File: config.mk
export PLATFORM = asap7
export DESIGN_NAME = commit_unit
export DESIGN_NICKNAME = d
export VERILOG_FILES = /design/src/rtl/commit_unit.sv
export SDC_FILE = /design/constraint.sdc
export NUM_CORES = 1
export LEC_CHECK = 0
export BUFFER_PORTS_ARGS = -buffer_cell BUFx2_ASAP7_75t_R
export CAP_MARGIN = 20
export CORE_ASPECT_RATIO = 0.7
export CORE_MARGIN = 1
export CORE_UTILIZATION = 38
export CORNER = BC
export CTS_BUF_LIST = BUFx8_ASAP7_75t_R
export CTS_CLUSTER_DIAMETER = 15
export DETAILED_ROUTE_END_ITERATION = 8
export PLACE_DENSITY = 0.92
export RECOVER_POWER = 100
export SYNTH_ARGS = -nofsm -noshare
export SYNTH_HDL_FRONTEND = slang
export SYNTH_SLANG_ARGS = --single-unit
File: constraint.sdc
# times in ps, capacitances in fF
create_clock -name clk -period 270 [get_ports clk]
set_clock_uncertainty 20 [all_clocks]
set_input_delay 27 -clock clk [delete_from_list [all_inputs] [get_ports clk]]
set_output_delay 27 -clock clk [all_outputs]
set_load 0.5 [all_outputs]
File: src/rtl/commit_unit.sv
// In-order retirement stage behind the ROB: register writeback, store commit handshake, mispredict flush.
// Optional performance counters are enabled with `define COMMIT_PERF_CNT_EN.
//
// state     | meaning
// RUN       | retire the head when it is done
// ST_WAIT   | store head: hold st_req_o until the store buffer acks
// FLUSH     | one quiet cycle after a mispredict while the ROB reinitialises
module commit_unit #(
    parameter int ROB_IDX_W  = 5,
    parameter int XLEN       = 32,
    parameter int ST_TIMEOUT = 255
) (
    input  logic                 clk,
    input  logic                 rst,
    input  logic                 head_valid_i,
    input  logic                 head_done_i,
    input  logic [ROB_IDX_W-1:0] head_rob_idx_i,
    input  logic [4:0]           head_rd_addr_i,
    input  logic [XLEN-1:0]      head_rd_data_i,
    input  logic                 head_regf_we_i,
    input  logic                 head_is_store_i,
    input  logic                 head_is_branch_i,
    input  logic                 head_br_en_i,
    input  logic                 head_prediction_i,
    input  logic [XLEN-1:0]      head_pc_new_i,
    output logic                 dequeue_o,
    output logic                 rf_we_o,
    output logic [4:0]           rf_rd_addr_o,
    output logic [XLEN-1:0]      rf_rd_data_o,
    output logic [ROB_IDX_W-1:0] rf_rob_idx_o,
    output logic                 flush_o,
    output logic [XLEN-1:0]      redirect_pc_o,
    output logic                 st_req_o,
    input  logic                 st_ack_i,
    output logic [ROB_IDX_W-1:0] st_rob_idx_o,
    output logic                 st_err_o
`ifdef COMMIT_PERF_CNT_EN
    ,
    output logic [63:0]          perf_retired_o,
    output logic [31:0]          perf_flush_o,
    output logic [31:0]          perf_st_stall_o
`endif
);

    localparam int CNT_W = $clog2(ST_TIMEOUT + 1);
    localparam logic [CNT_W-1:0] TIMEOUT_C = CNT_W'(ST_TIMEOUT);

    typedef enum logic [1:0] {
        S_RUN     = 2'd0,
        S_ST_WAIT = 2'd1,
        S_FLUSH   = 2'd2
    } state_t;

    state_t           state_q, state_d;
    logic [CNT_W-1:0] wait_cnt_q, wait_cnt_d;
    logic             st_err_q, st_err_d;

    logic ready;
    logic mispredict;

    assign ready      = head_valid_i & head_done_i;
    assign mispredict = head_is_branch_i & (head_br_en_i != head_prediction_i);

    always_ff @(posedge clk) begin
        if (rst) begin
            state_q    <= S_RUN;
            wait_cnt_q <= '0;
            st_err_q   <= 1'b0;
        end else begin
            state_q    <= state_d;
            wait_cnt_q <= wait_cnt_d;
            st_err_q   <= st_err_d;
        end
    end

    always_comb begin
        state_d    = state_q;
        wait_cnt_d = wait_cnt_q;
        case (state_q)
            S_RUN: begin
                if (ready) begin
                    if (head_is_store_i) begin
                        state_d    = S_ST_WAIT;
                        wait_cnt_d = '0;
                    end else if (mispredict) begin
                        state_d = S_FLUSH;
                    end
                end
            end
            S_ST_WAIT: begin
                if (st_ack_i) begin
                    state_d    = S_RUN;
                    wait_cnt_d = '0;
                end else if (wait_cnt_q != TIMEOUT_C) begin
                    wait_cnt_d = wait_cnt_q + 1'b1;
                end
            end
            S_FLUSH: state_d = S_RUN;
            default: state_d = S_RUN;
        endcase
        // The request is never dropped on timeout; the error only flags it.
        st_err_d = st_err_q | ((state_q == S_ST_WAIT) && !st_ack_i && (wait_cnt_d == TIMEOUT_C));
    end

    always_comb begin
        dequeue_o     = 1'b0;
        rf_we_o       = 1'b0;
        rf_rd_addr_o  = '0;
        rf_rd_data_o  = '0;
        rf_rob_idx_o  = '0;
        flush_o       = 1'b0;
        redirect_pc_o = '0;
        st_req_o      = 1'b0;
        st_rob_idx_o  = '0;
        if (!rst) begin
            case (state_q)
                S_RUN: begin
                    if (ready && !head_is_store_i) begin
                        rf_we_o      = head_regf_we_i & (head_rd_addr_i != 5'd0);
                        rf_rd_addr_o = head_rd_addr_i;
                        rf_rd_data_o = head_rd_data_i;
                        rf_rob_idx_o = head_rob_idx_i;
                        // Mispredicted heads are retired by the ROB flush path, not by dequeue.
                        if (mispredict) begin
                            flush_o       = 1'b1;
                            redirect_pc_o = head_pc_new_i;
                        end else begin
                            dequeue_o = 1'b1;
                        end
                    end
                end
                S_ST_WAIT: begin
                    st_req_o     = 1'b1;
                    st_rob_idx_o = head_rob_idx_i;
                    dequeue_o    = st_ack_i;
                end
                default: ;
            endcase
        end
    end

    assign st_err_o = st_err_q & ~rst;

`ifdef COMMIT_PERF_CNT_EN
    logic [63:0] perf_retired_q;
    logic [31:0] perf_flush_q;
    logic [31:0] perf_st_stall_q;

    always_ff @(posedge clk) begin
        if (rst) begin
            perf_retired_q  <= '0;
            perf_flush_q    <= '0;
            perf_st_stall_q <= '0;
        end else begin
            if ((dequeue_o || flush_o) && !(&perf_retired_q))
                perf_retired_q <= perf_retired_q + 64'd1;
            if (flush_o && !(&perf_flush_q))
                perf_flush_q <= perf_flush_q + 32'd1;
            if ((state_q == S_ST_WAIT) && !st_ack_i && !(&perf_st_stall_q))
                perf_st_stall_q <= perf_st_stall_q + 32'd1;
        end
    end

    assign perf_retired_o  = perf_retired_q;
    assign perf_flush_o    = perf_flush_q;
    assign perf_st_stall_o = perf_st_stall_q;
`endif

endmodule

==> run summary, run 1 <==
status = finished, final reports clean
CP peak stage delay = 42 ps
Reg2Reg Capture Point = st_err_q
I/O pin cnt = 168
drt initial violations = 59
Worst Path Max Fanout = 45
share of post-route cells with drive strength above 1 = 0.8012
syn nets = 255
M3 wire len = 294 um
Distinct cells, synth = 25
Max-cap violations = 0
drt wl/cell = 1.832 um
Yosys warnings = 1
hpwl dp = 626.3 um
worst-path cell chain = AND2x4, AND5x1, BUFx3, AND2x2, BUFx2
H-Tree Depth = 1
full die area = 85.43 um^2
clk buf depth = 2
most common cell after layout, fill and taps aside = BUFx2
R2R Setup Slk = 46 ps
Die Height = 8.039 um
WP data arrival = 209 ps
simple-gate share of the synthesized area = 0.6355
vias post-DR = 2166
die width = 10.63 um
Slew Limit Headroom = 0.7682
reg2reg path depth = 6
Crit Path Category = reg2out
starting density of the core = 0.3882
Worst setup endpoint = rf_rd_data_o[21]
adder-cell share of the synthesized area = 0
Pre-antenna DRT Iters = 2
Fmax = 3.914 GHz
via density per instance = 5.685
CP Capture Type = primary output
fin util = 0.6141
Core ar. = 51.00 um^2
clock slew at reported path FFs = 9 ps
Leak = 23.00 nW
cell area power density = 6152 mW/mm^2
Cell Area, Synth = 19.80 um^2
CTS sink count = 11
minimum clock period = 255.5 ps
Critical-path top delay cell = DFFHQNx1
complex-gate fraction of the synthesized area = 0.1156
FF-to-FF Start = wait_cnt_q[0]
routability cong. = 0.5568
CP required = 223 ps
largest family of logic cells by synthesized area = simple AND/OR/NAND/NOR gates
worst slew pin tran = 74.17 ps
top cell type by total area after synthesis = AND2x2
unrepaired setup endpoints after global routing = no
Cells after Synth = 171
Final ANT Viol Nets = 0
period utilisation layout = 0.9463
Worst VDD drop = 3.517 mV
filler instances = 300
Worst setup SP type = flip-flop
Synth top area share = 0.2386
CTS tree = built
vias in the first global route = 2162
Port Buffer Count = 167
dpl ws = 43.58 ps
Num CTS Buffers = 3
storage element area = 3.208 um^2
Clock Latency Late Sink = 32 ps
Final nets = 422
first-pass GRT wire length = 1032 um
syn_area_per_cell = 0.1158 um^2
Root Driver = BUFx8
Hold Fails Final Rpt = 0
Placement Rows = 22
worst min path class = in2reg
largest net degree at the start of global routing = 46
post-route setup TNS = 0 ps
number of diodes = 0
post-cts resize count = 0
beginning of the critical path = state_q[1]
grt ovf = 0
Seq/Total Area, Yosys = 0.1620
M2 wire length = 231 um
area occupied by multi-input gates = 13.21 um^2
commonest cells after routing, fill and taps aside = BUFx2, AND2x2, DFFHQNx1
endpoints failing setup = 0
Area growth syn-to-layout = 58.17%
synthesized flop and latch total = 11
post-CTS setup buffer count = 0
Final WS setup = 14.49 ps
# hold bufs at CTS = 2
routed wire length = 698 um
ranking of synthesized cells by area = AND2x2, AND2x4, DFFHQNx1
Residual DRC = 0
gr usage total = 0.09482
count of final max-slew check failures = 0
XOR/XNOR Fraction of Synth Area = 0.008100
Pwr Total = 0.0001927 W
M4 routed WL = 110 um
==> cell type report <==
class	count	area share
clock buffers	3	0.01676
clock inverters	1	0.001397
inverters	10	0.01490
multi-input cells	140	0.4218
flip-flops and latches	11	0.1024
well taps	44	0.04097
repair buffers	172	0.4018
==> registers in the layout, summed over array words and instances, names as in the netlist <==
signal and count:
state_q 2, st_err_q 1, wait_cnt_q 8
==> Yosys cell counts, drive strengths merged <==
library cell / number
DFFHQN: 11
OAI21: 2
AO21: 6
AND5: 1
INV: 10
AO32: 2
AND4: 1
AO22: 3
NOR2: 9
OAI22: 2
BUF: 10
OA21: 6
XOR2: 1
AND2: 84
NAND2: 5
OR2: 2
OR5: 2
OR3: 1
AND3: 6
OR4: 7
==> worst min path at each step <==
stage                          start         end  slack, ps  cells after the start
finish              head_is_branch_i  state_q[1]        0.2                      3
detailed placement          st_err_q    st_err_q         17                      1
global route        head_is_branch_i  state_q[1]          2                      3
global placement            st_err_q    st_err_q         17                      1
CTS                 head_is_branch_i  state_q[1]        0.2                      3
floorplan           head_is_branch_i  state_q[1]          6                      1
==> per-layer routing <==
metal / up-vias / global-route usage / part of all wire
M1: 886 / - / -
M6: 0 / 0 / 0
M5: 0 / 0.04870 / 0.087
M2: 967 / 0.1903 / 0.33
M7: - / 0 / 0
M4: 95 / 0.04835 / 0.16
M3: 218 / 0.1790 / 0.42
==> worst max-delay path: cells and delay by family (launching register included) <==
kind	cells	cell delay [ps]
simple gates	3	74
buf+inv	2	51
flops	1	42
==> stage by stage <==
| stage | hold slack, ps | cells | cell area [um^2] |
|---|---|---|---|
| floorplan | 6.462 | 171 | 19.80 |
| global placement | 16.70 | 375 | 32.43 |
| detailed placement | 17.12 | 375 | 32.43 |
| CTS | 0.2154 | 381 | 33.14 |
| global route | 1.546 | 381 | 31.32 |
| finish | 0.1779 | 381 | 31.32 |
==> report_power, final <==
part           leakage, nW  internal [W]  switching, W   total, W
Sequential            1.81     0.0000625   0.000000599  0.0000631
Clock                0.473     0.0000510     0.0000232  0.0000742
Combinational         20.7     0.0000357     0.0000196  0.0000554
Total                 23.0      0.000149     0.0000434   0.000193
==> logic make-up (layout without fill, tap and decap cells) <==
logic type | Yosys count | count (layout)
AND/OR/NAND/NOR | 118 | 118
AO/OA/AOI/OAI | 21 | 21
buffers and inverters | 20 | 186
flip-flops | 11 | 11
XOR/XNOR | 1 | 1
Power figures use the tool's default switching activity.
==> run 2, diff against run 1 <==
--- a/config.mk
+++ b/config.mk
@@ -9,12 +9,12 @@
 export CAP_MARGIN = 20
 export CORE_ASPECT_RATIO = 0.7
 export CORE_MARGIN = 1
-export CORE_UTILIZATION = 38
+export CORE_UTILIZATION = 41
 export CORNER = BC
 export CTS_BUF_LIST = BUFx8_ASAP7_75t_R
 export CTS_CLUSTER_DIAMETER = 15
 export DETAILED_ROUTE_END_ITERATION = 8
-export PLACE_DENSITY = 0.92
+export PLACE_DENSITY = 0.95
 export RECOVER_POWER = 100
 export SYNTH_ARGS = -nofsm -noshare
 export SYNTH_HDL_FRONTEND = slang
==> constraint.sdc (replaced) <==
# times in ps, capacitances in fF
create_clock -name clk -period 330 [get_ports clk]
set_clock_uncertainty 20 [all_clocks]
set_input_delay 33 -clock clk [delete_from_list [all_inputs] [get_ports clk]]
set_output_delay 33 -clock clk [all_outputs]
set_load 0.5 [all_outputs]
==> run 2 against run 1 <==
Wire length down 2.7%. Worst hold slack better by 0.66 ps. First-iteration DRC count down 15%. Critical path depth unchanged. Utilization up 4.6 points. Combinational power down 20%. Sequential power down 18%. Largest power group unchanged. Critical path type unchanged.
==> run summary, run 2 (synthesized netlist as in run 1, its figures left out) <==
status = finished, final reports clean (unchanged)
Largest register FFs = 8 (unchanged)
starting density of the core = 0.4227 (was 0.3882)
minimum clock period = 297.7 ps
Root Driver = BUFx8 (unchanged)
Residual DRC = 0 (unchanged)
Port Buffer Count = 167 (unchanged)
filler instances = 275 (was 300)
Num CTS Buffers = 3 (unchanged)
commonest cells after routing, fill and taps aside = BUFx2, AND2x2, DFFHQNx1 (unchanged)
Leak = 22.63 nW (was 23.00 nW)
most common cell after layout, fill and taps aside = BUFx2 (unchanged)
routability cong. = 0.5755 (was 0.5568)
Final nets = 419 (was 422)
hpwl dp = 627.6 um (was 626.3 um)
post-route setup TNS = 0 ps (unchanged)
vias post-DR = 2196 (was 2166)
Hold Fails Final Rpt = 0 (unchanged)
Worst setup SP type = flip-flop (unchanged)
Critical-path top delay cell = DFFHQNx1 (unchanged)
worst min path class = in2reg (unchanged)
first-pass GRT wire length = 1020 um (was 1032 um)
number of diodes = 0 (unchanged)
die width = 10.31 um (was 10.63 um)
Area growth syn-to-layout = 56.26% (was 58.17%)
CP Depth = 5 (unchanged)
via density per instance = 5.840 (was 5.685)
largest net degree at the start of global routing = 46 (unchanged)
CP Buf/Inv Count = 2 (unchanged)
Worst Path Max Fanout = 45 (unchanged)
Max-cap violations = 0 (unchanged)
routed wire length = 679 um (was 698 um)
CTS tree = built (unchanged)
share of post-route cells with drive strength above 1 = 0.7994 (was 0.8012)
full die area = 80.52 um^2 (was 85.43 um^2)
Pre-antenna DRT Iters = 2 (unchanged)
Die Height = 7.814 um (was 8.039 um)
post-CTS setup buffer count = 0 (unchanged)
worst-path cell chain = AND2x4, AND5x1, BUFx2, AND2x2, BUFx2 (was AND2x4, AND5x1, BUFx3, AND2x2, BUFx2)
Min-Delay Path Depth = 2 (was 3)
clock slew at reported path FFs = 9 ps (about the same)
CTS sink count = 11 (unchanged)
worst slew pin tran = 102.2 ps (was 74.17 ps)
H-Tree Depth = 1 (unchanged)
endpoints failing setup = 0 (unchanged)
Core ar. = 46.85 um^2 (was 51.00 um^2)
Crit Path Category = reg2out (unchanged)
Fmax = 3.359 GHz
CP delay by family, top = simple AND/OR/NAND/NOR gates (unchanged)
drt wl/cell = 1.806 um (was 1.832 um)
Final WS setup = 32.29 ps (was 14.49 ps)
unrepaired setup endpoints after global routing = no (unchanged)
Placement Rows = 21 (was 22)
CP peak stage delay = 59 ps (was 42 ps)
reg2reg path depth = 6 (unchanged)
Slew Limit Headroom = 0.6806 (was 0.7682)
CP required = 277 ps (was 223 ps)
CP Capture Type = primary output (unchanged)
vias in the first global route = 2089 (was 2162)
clk buf depth = 2 (unchanged)
grt ovf = 0 (unchanged)
Worst path most repeated cell = BUFx2
post-cts resize count = 0 (unchanged)
Clock Latency Late Sink = 32 ps (about the same)
most flop-heavy register = wait_cnt_q (unchanged)
cell area power density = 5039 mW/mm^2 (was 6152 mW/mm^2)
I/O pin cnt = 168 (unchanged)
WP data arrival = 245 ps (was 209 ps)
drt initial violations = 50 (was 59)
period utilisation layout = 0.9022
dpl ws = 74.24 ps (was 43.58 ps)
fin util = 0.6604 (was 0.6141)
# hold bufs at CTS = 1 (was 2)
Top Registers = wait_cnt_q: 8 flops, state_q: 2 flops, st_err_q: 1 flops (unchanged)
Final ANT Viol Nets = 0 (unchanged)
Worst VDD drop = 3.029 mV (was 3.517 mV)
count of final max-slew check failures = 0 (unchanged)
gr usage total = 0.1006 (was 0.09482)
## run 2: cell types whose count changed in the layout (fill, tap and decap cells not counted), sizes merged
cell  before  now
BUF      175  172
## run 2: final cells by class
type	instances	area, um^2	area share
clock inverters	1	0.04374	0.001414
well taps	42	1.225	0.03959
clock buffers	3	0.5249	0.01697
repair buffers	169	12.32	0.3982
flip-flops and latches	11	3.208	0.1037
inverters	10	0.4666	0.01508
multi-input cells	140	13.15	0.4251
## run 2: path summary, 6_finish.rpt
path / startpoint / end / slack, ps
worst max register to register: wait_cnt_q[0] / st_err_q / 104
worst max-delay path: state_q[1] / rf_rd_data_o[0] / 32
worst min register to register: st_err_q / st_err_q / 18
worst min-delay path: rst / st_err_q / 0.8
## run 2: power by group
group / internal [W] / switching (W)
sequential: 0.0000512 / 0.000000574
clock: 0.0000417 / 0.0000181
combinational: 0.0000287 / 0.0000156
total: 0.000122 / 0.0000343
## run 2: worst register-to-register path, delay by kind of cell (launching register included)
family           cells  stage delay, ps
AO/OA/AOI/OAI        4              72
AND/OR/NAND/NOR      2              75
flip-flops           1              48
## run 2: metrics by stage
stage | total power [W] | area [um^2] | instances | hold slack [ps]
after global routing | 0.0001599 | 30.94 | 376 | 1.961
after global placement | 0.00009925 | 32.19 | 371 | 16.66
after detailed placement | 0.0001001 | 32.19 | 371 | 17.13
after floorplan | 0.00007019 | 19.80 | 171 | 12.46
after CTS | 0.0001595 | 32.83 | 376 | 0.5667
final | 0.0001559 | 30.94 | 376 | 0.8349
## run 2: routing by layer
metal	share of wire	wire length [um]	GRT usage
M5	0.081	55	0.04410
M3	0.44	297	0.1951
M4	0.15	104	0.05686
M2	0.33	222	0.1991
M6	0	0	0
M7	0	0	0
==> run 3, diff against run 2 <==
--- a/config.mk
+++ b/config.mk
@@ -5,6 +5,7 @@
 export SDC_FILE = /design/constraint.sdc
 export NUM_CORES = 1
 export LEC_CHECK = 0
+export ABC_AREA = 1
 export BUFFER_PORTS_ARGS = -buffer_cell BUFx2_ASAP7_75t_R
 export CAP_MARGIN = 20
 export CORE_ASPECT_RATIO = 0.7
==> run 3 against run 2 <==
Non-clock buffer count shrank 2. Combinational power grew 8.4%. Largest power group unchanged. Critical path depth grew 1. Largest cell class unchanged. Synthesized cell count grew 11%. Power grew 3.8%. Sequential share of layout area shrank 0.68 points. Register-to-register slack lost 19 ps. Highest routed layer is now M7. Cell count grew 4.8%. Critical endpoint is now redirect_pc_o[15]. Global-route usage grew 0.21 points. Area after synthesis grew 10%. Clock power grew 3.5%. Final area grew 7.1%.
==> run summary, run 3 <==
top_reg_cell synth = DFFHQNx1 (unchanged)
largest net degree at the start of global routing = 46 (unchanged)
M2 Use GR = 0.1594 (was 0.1991)
Hold Path End = wait_cnt_q[1] (was st_err_q)
Final ANT Viol Nets = 0 (unchanged)
Worst setup SP type = flip-flop (unchanged)
Seq/Total Area, Yosys = 0.1469 (was 0.1620)
CP required = 277 ps (about the same)
Final nets = 435 (was 419)
Port Buffer Count = 167 (unchanged)
Synth top area share = 0.1936 (was 0.2386)
Leak = 23.41 nW (was 22.63 nW)
vias post-DR = 2242 (was 2196)
CTS sink count = 11 (unchanged)
Clock Latency Late Sink = 32 ps (about the same)
Crit Path Category = reg2out (unchanged)
Worst Path Max Fanout = 45 (unchanged)
most numerous cell in the Yosys netlist = AND2x2 (unchanged)
status = finished, final reports clean (unchanged)
Die Height = 8.106 um (was 7.814 um)
number of diodes = 0 (unchanged)
hold wc startpoint = rst (unchanged)
full die area = 86.92 um^2 (was 80.52 um^2)
Core ar. = 51.64 um^2 (was 46.85 um^2)
Area growth syn-to-layout = 51.67% (was 56.26%)
Largest register FFs = 8 (unchanged)
async set-reset flop share out of synthesis = 0 (unchanged)
post-route setup TNS = 0 ps (unchanged)
Num CTS Buffers = 3 (unchanged)
Worst VDD drop = 2.825 mV (was 3.029 mV)
syn_area_per_cell = 0.1156 um^2 (was 0.1158 um^2)
Top Registers = wait_cnt_q: 8 flops, state_q: 2 flops, st_err_q: 1 flops (unchanged)
worst min path class = in2reg (unchanged)
fin util = 0.6414 (was 0.6604)
commonest cells after routing, fill and taps aside = BUFx2, AND2x2, NOR2x1 (was BUFx2, AND2x2, DFFHQNx1)
Yosys warnings = 1 (unchanged)
clk buf depth = 2 (unchanged)
Reg2Reg Capture Point = st_err_q (unchanged)
minimum clock period = 291.0 ps (was 297.7 ps)
unrepaired setup endpoints after global routing = no (unchanged)
most flop-heavy register = wait_cnt_q (unchanged)
post-cts resize count = 0 (unchanged)
Distinct cells, synth = 27 (was 25)
drt initial violations = 29 (was 50)
grt ovf = 0 (unchanged)
Global Route M4 Usage = 0.09259 (was 0.05686)
Sw Ratio = 0.2470 (was 0.2199)
starting density of the core = 0.4229 (was 0.4227)
post-CTS setup buffer count = 0 (unchanged)
Root Driver = BUFx8 (unchanged)
via density per instance = 5.690 (was 5.840)
routed wire length = 734 um (was 679 um)
H-Tree Depth = 1 (unchanged)
synthesized flop and latch total = 11 (unchanged)
routability cong. = 0.6078 (was 0.5755)
hpwl dp = 669.3 um (was 627.6 um)
CP Capture Type = primary output (unchanged)
beginning of the critical path = state_q[1] (unchanged)
Placement Rows = 22 (was 21)
sequential power share = 0.321 (was 0.332)
GR peak layer = M3 (was M2)
M3 usage in global routing = 0.1723 (was 0.1951)
Clock Power Share = 0.383 (was 0.384)
top cell type by total area after synthesis = AND2x4 (was AND2x2)
reg2reg path depth = 8 (was 6)
Min-Delay Path Depth = 2 (unchanged)
cell area power density = 4887 mW/mm^2 (was 5039 mW/mm^2)
# hold bufs at CTS = 0 (was 1)
worst slew pin tran = 70.76 ps (was 102.2 ps)
first-pass GRT wire length = 1116 um (was 1020 um)
Internal = 0.0001219 W (was 0.0001216 W)
Pwr Total = 0.0001619 W (was 0.0001559 W)
die width = 10.72 um (was 10.31 um)
clock slew at reported path FFs = 9 ps (about the same)
Post-synth top cells = AND2x2, AND2x4, NOR2x1 (was AND2x2, AND2x4, DFFHQNx1)
sw power = 0.00003998 W (was 0.00003429 W)
ranking of synthesized cells by area = AND2x4, AND2x2, DFFHQNx1 (was AND2x2, AND2x4, DFFHQNx1)
share of post-route cells with drive strength above 1 = 0.7629 (was 0.7994)
I/O pin cnt = 168 (unchanged)
period utilisation layout = 0.8819 (was 0.9022)
count of final max-slew check failures = 0 (unchanged)
most common cell after layout, fill and taps aside = BUFx2 (unchanged)
Combinational Power Share = 0.297 (was 0.284)
Hold Fails Final Rpt = 0 (unchanged)
endpoints failing setup = 0 (unchanged)
Cells after Synth = 189 (was 171)
Slew Limit Headroom = 0.7789 (was 0.6806)
R2R Setup Slk = 85 ps (was 104 ps)
WP data arrival = 238 ps (was 245 ps)
Hold WS = 0.2164 ps (was 0.8349 ps)
Fmax = 3.436 GHz (was 3.359 GHz)
gr usage total = 0.1027 (was 0.1006)
Pre-antenna DRT Iters = 4 (was 2)
FF-to-FF Start = state_q[0] (was wait_cnt_q[0])
CTS tree = built (unchanged)
syn nets = 273 (was 255)
drt wl/cell = 1.863 um (was 1.806 um)
Max-cap violations = 0 (unchanged)
Cell Area, Synth = 21.84 um^2 (was 19.80 um^2)
Residual DRC = 0 (unchanged)
vias in the first global route = 2384 (was 2089)
[run 3: cell types whose count changed in the layout (fill, tap and decap cells not counted), moves of 4 or more]
cell,delta
AO21x1,-4
NAND2x1,+6
NOR2x1,+8
NOR2x2,+7
AND2x2,-7
AOI21x1,+5
OAI21x1,+9
OR4x1,-7
[run 3: how the worst max path moves through the flow]
stage	to	slack, ps	cells after the start
after CTS	redirect_pc_o[0]	26	6
after floorplan	redirect_pc_o[10]	119	6
after detailed placement	redirect_pc_o[31]	60	6
final	redirect_pc_o[15]	39	6
after global placement	redirect_pc_o[1]	63	6
after global routing	redirect_pc_o[31]	32	6
[run 3: cells by family after synthesis]
family,after synthesis,synth area share
XOR/XNOR,1,0.007343
buffers and inverters,24,0.08278
AO/OA/AOI/OAI,25,0.1308
AND/OR/NAND/NOR,128,0.6322
flip-flops,11,0.1469
[run 3: metrics by stage]
step / instances / setup slack, ps / area (um^2)
after global placement: 390 / 62.82 / 34.26
after floorplan: 189 / 118.6 / 21.84
final: 394 / 38.98 / 33.13
after global routing: 394 / 32.01 / 33.13
after detailed placement: 390 / 59.91 / 34.26
after CTS: 394 / 25.81 / 34.85
[run 3: area by class of cell]
class	count	area, um^2
Fill cell	312	18.52
Tap cell	44	1.283
Inverter	14	0.6853
Sequential cell	11	3.208
Timing Repair Buffer	167	12.17
Clock buffer	3	0.5249
Multi-Input combinational cell	154	15.19
Clock inverter	1	0.05832
[run 3: worst max-delay path, stage by stage, from the launching register on]
cell and delay [ps]:
DFFHQNx1 54, NAND2x2 21, NOR2x1 13, AND3x4 34, AND3x4 40, AND2x2 23, BUFx2 13
[run 3: metal layers]
layer / up-vias / routed length, um
M7: - / 1
M6: 10 / 17
M5: 12 / 91
M4: 101 / 128
M3: 220 / 290
M2: 986 / 204
M1: 913 / -
[run 3: power groups by stage]
stage | Sequential, W | Clock (W) | Combinational, W
final | 0.0000519 | 0.0000619 | 0.0000480
after detailed placement | 0.0000532 | 0 | 0.0000507
after CTS | 0.0000519 | 0.0000623 | 0.0000508
after floorplan | 0.0000532 | 0 | 0.0000207
after global routing | 0.0000519 | 0.0000640 | 0.0000501
after global placement | 0.0000532 | 0 | 0.0000501
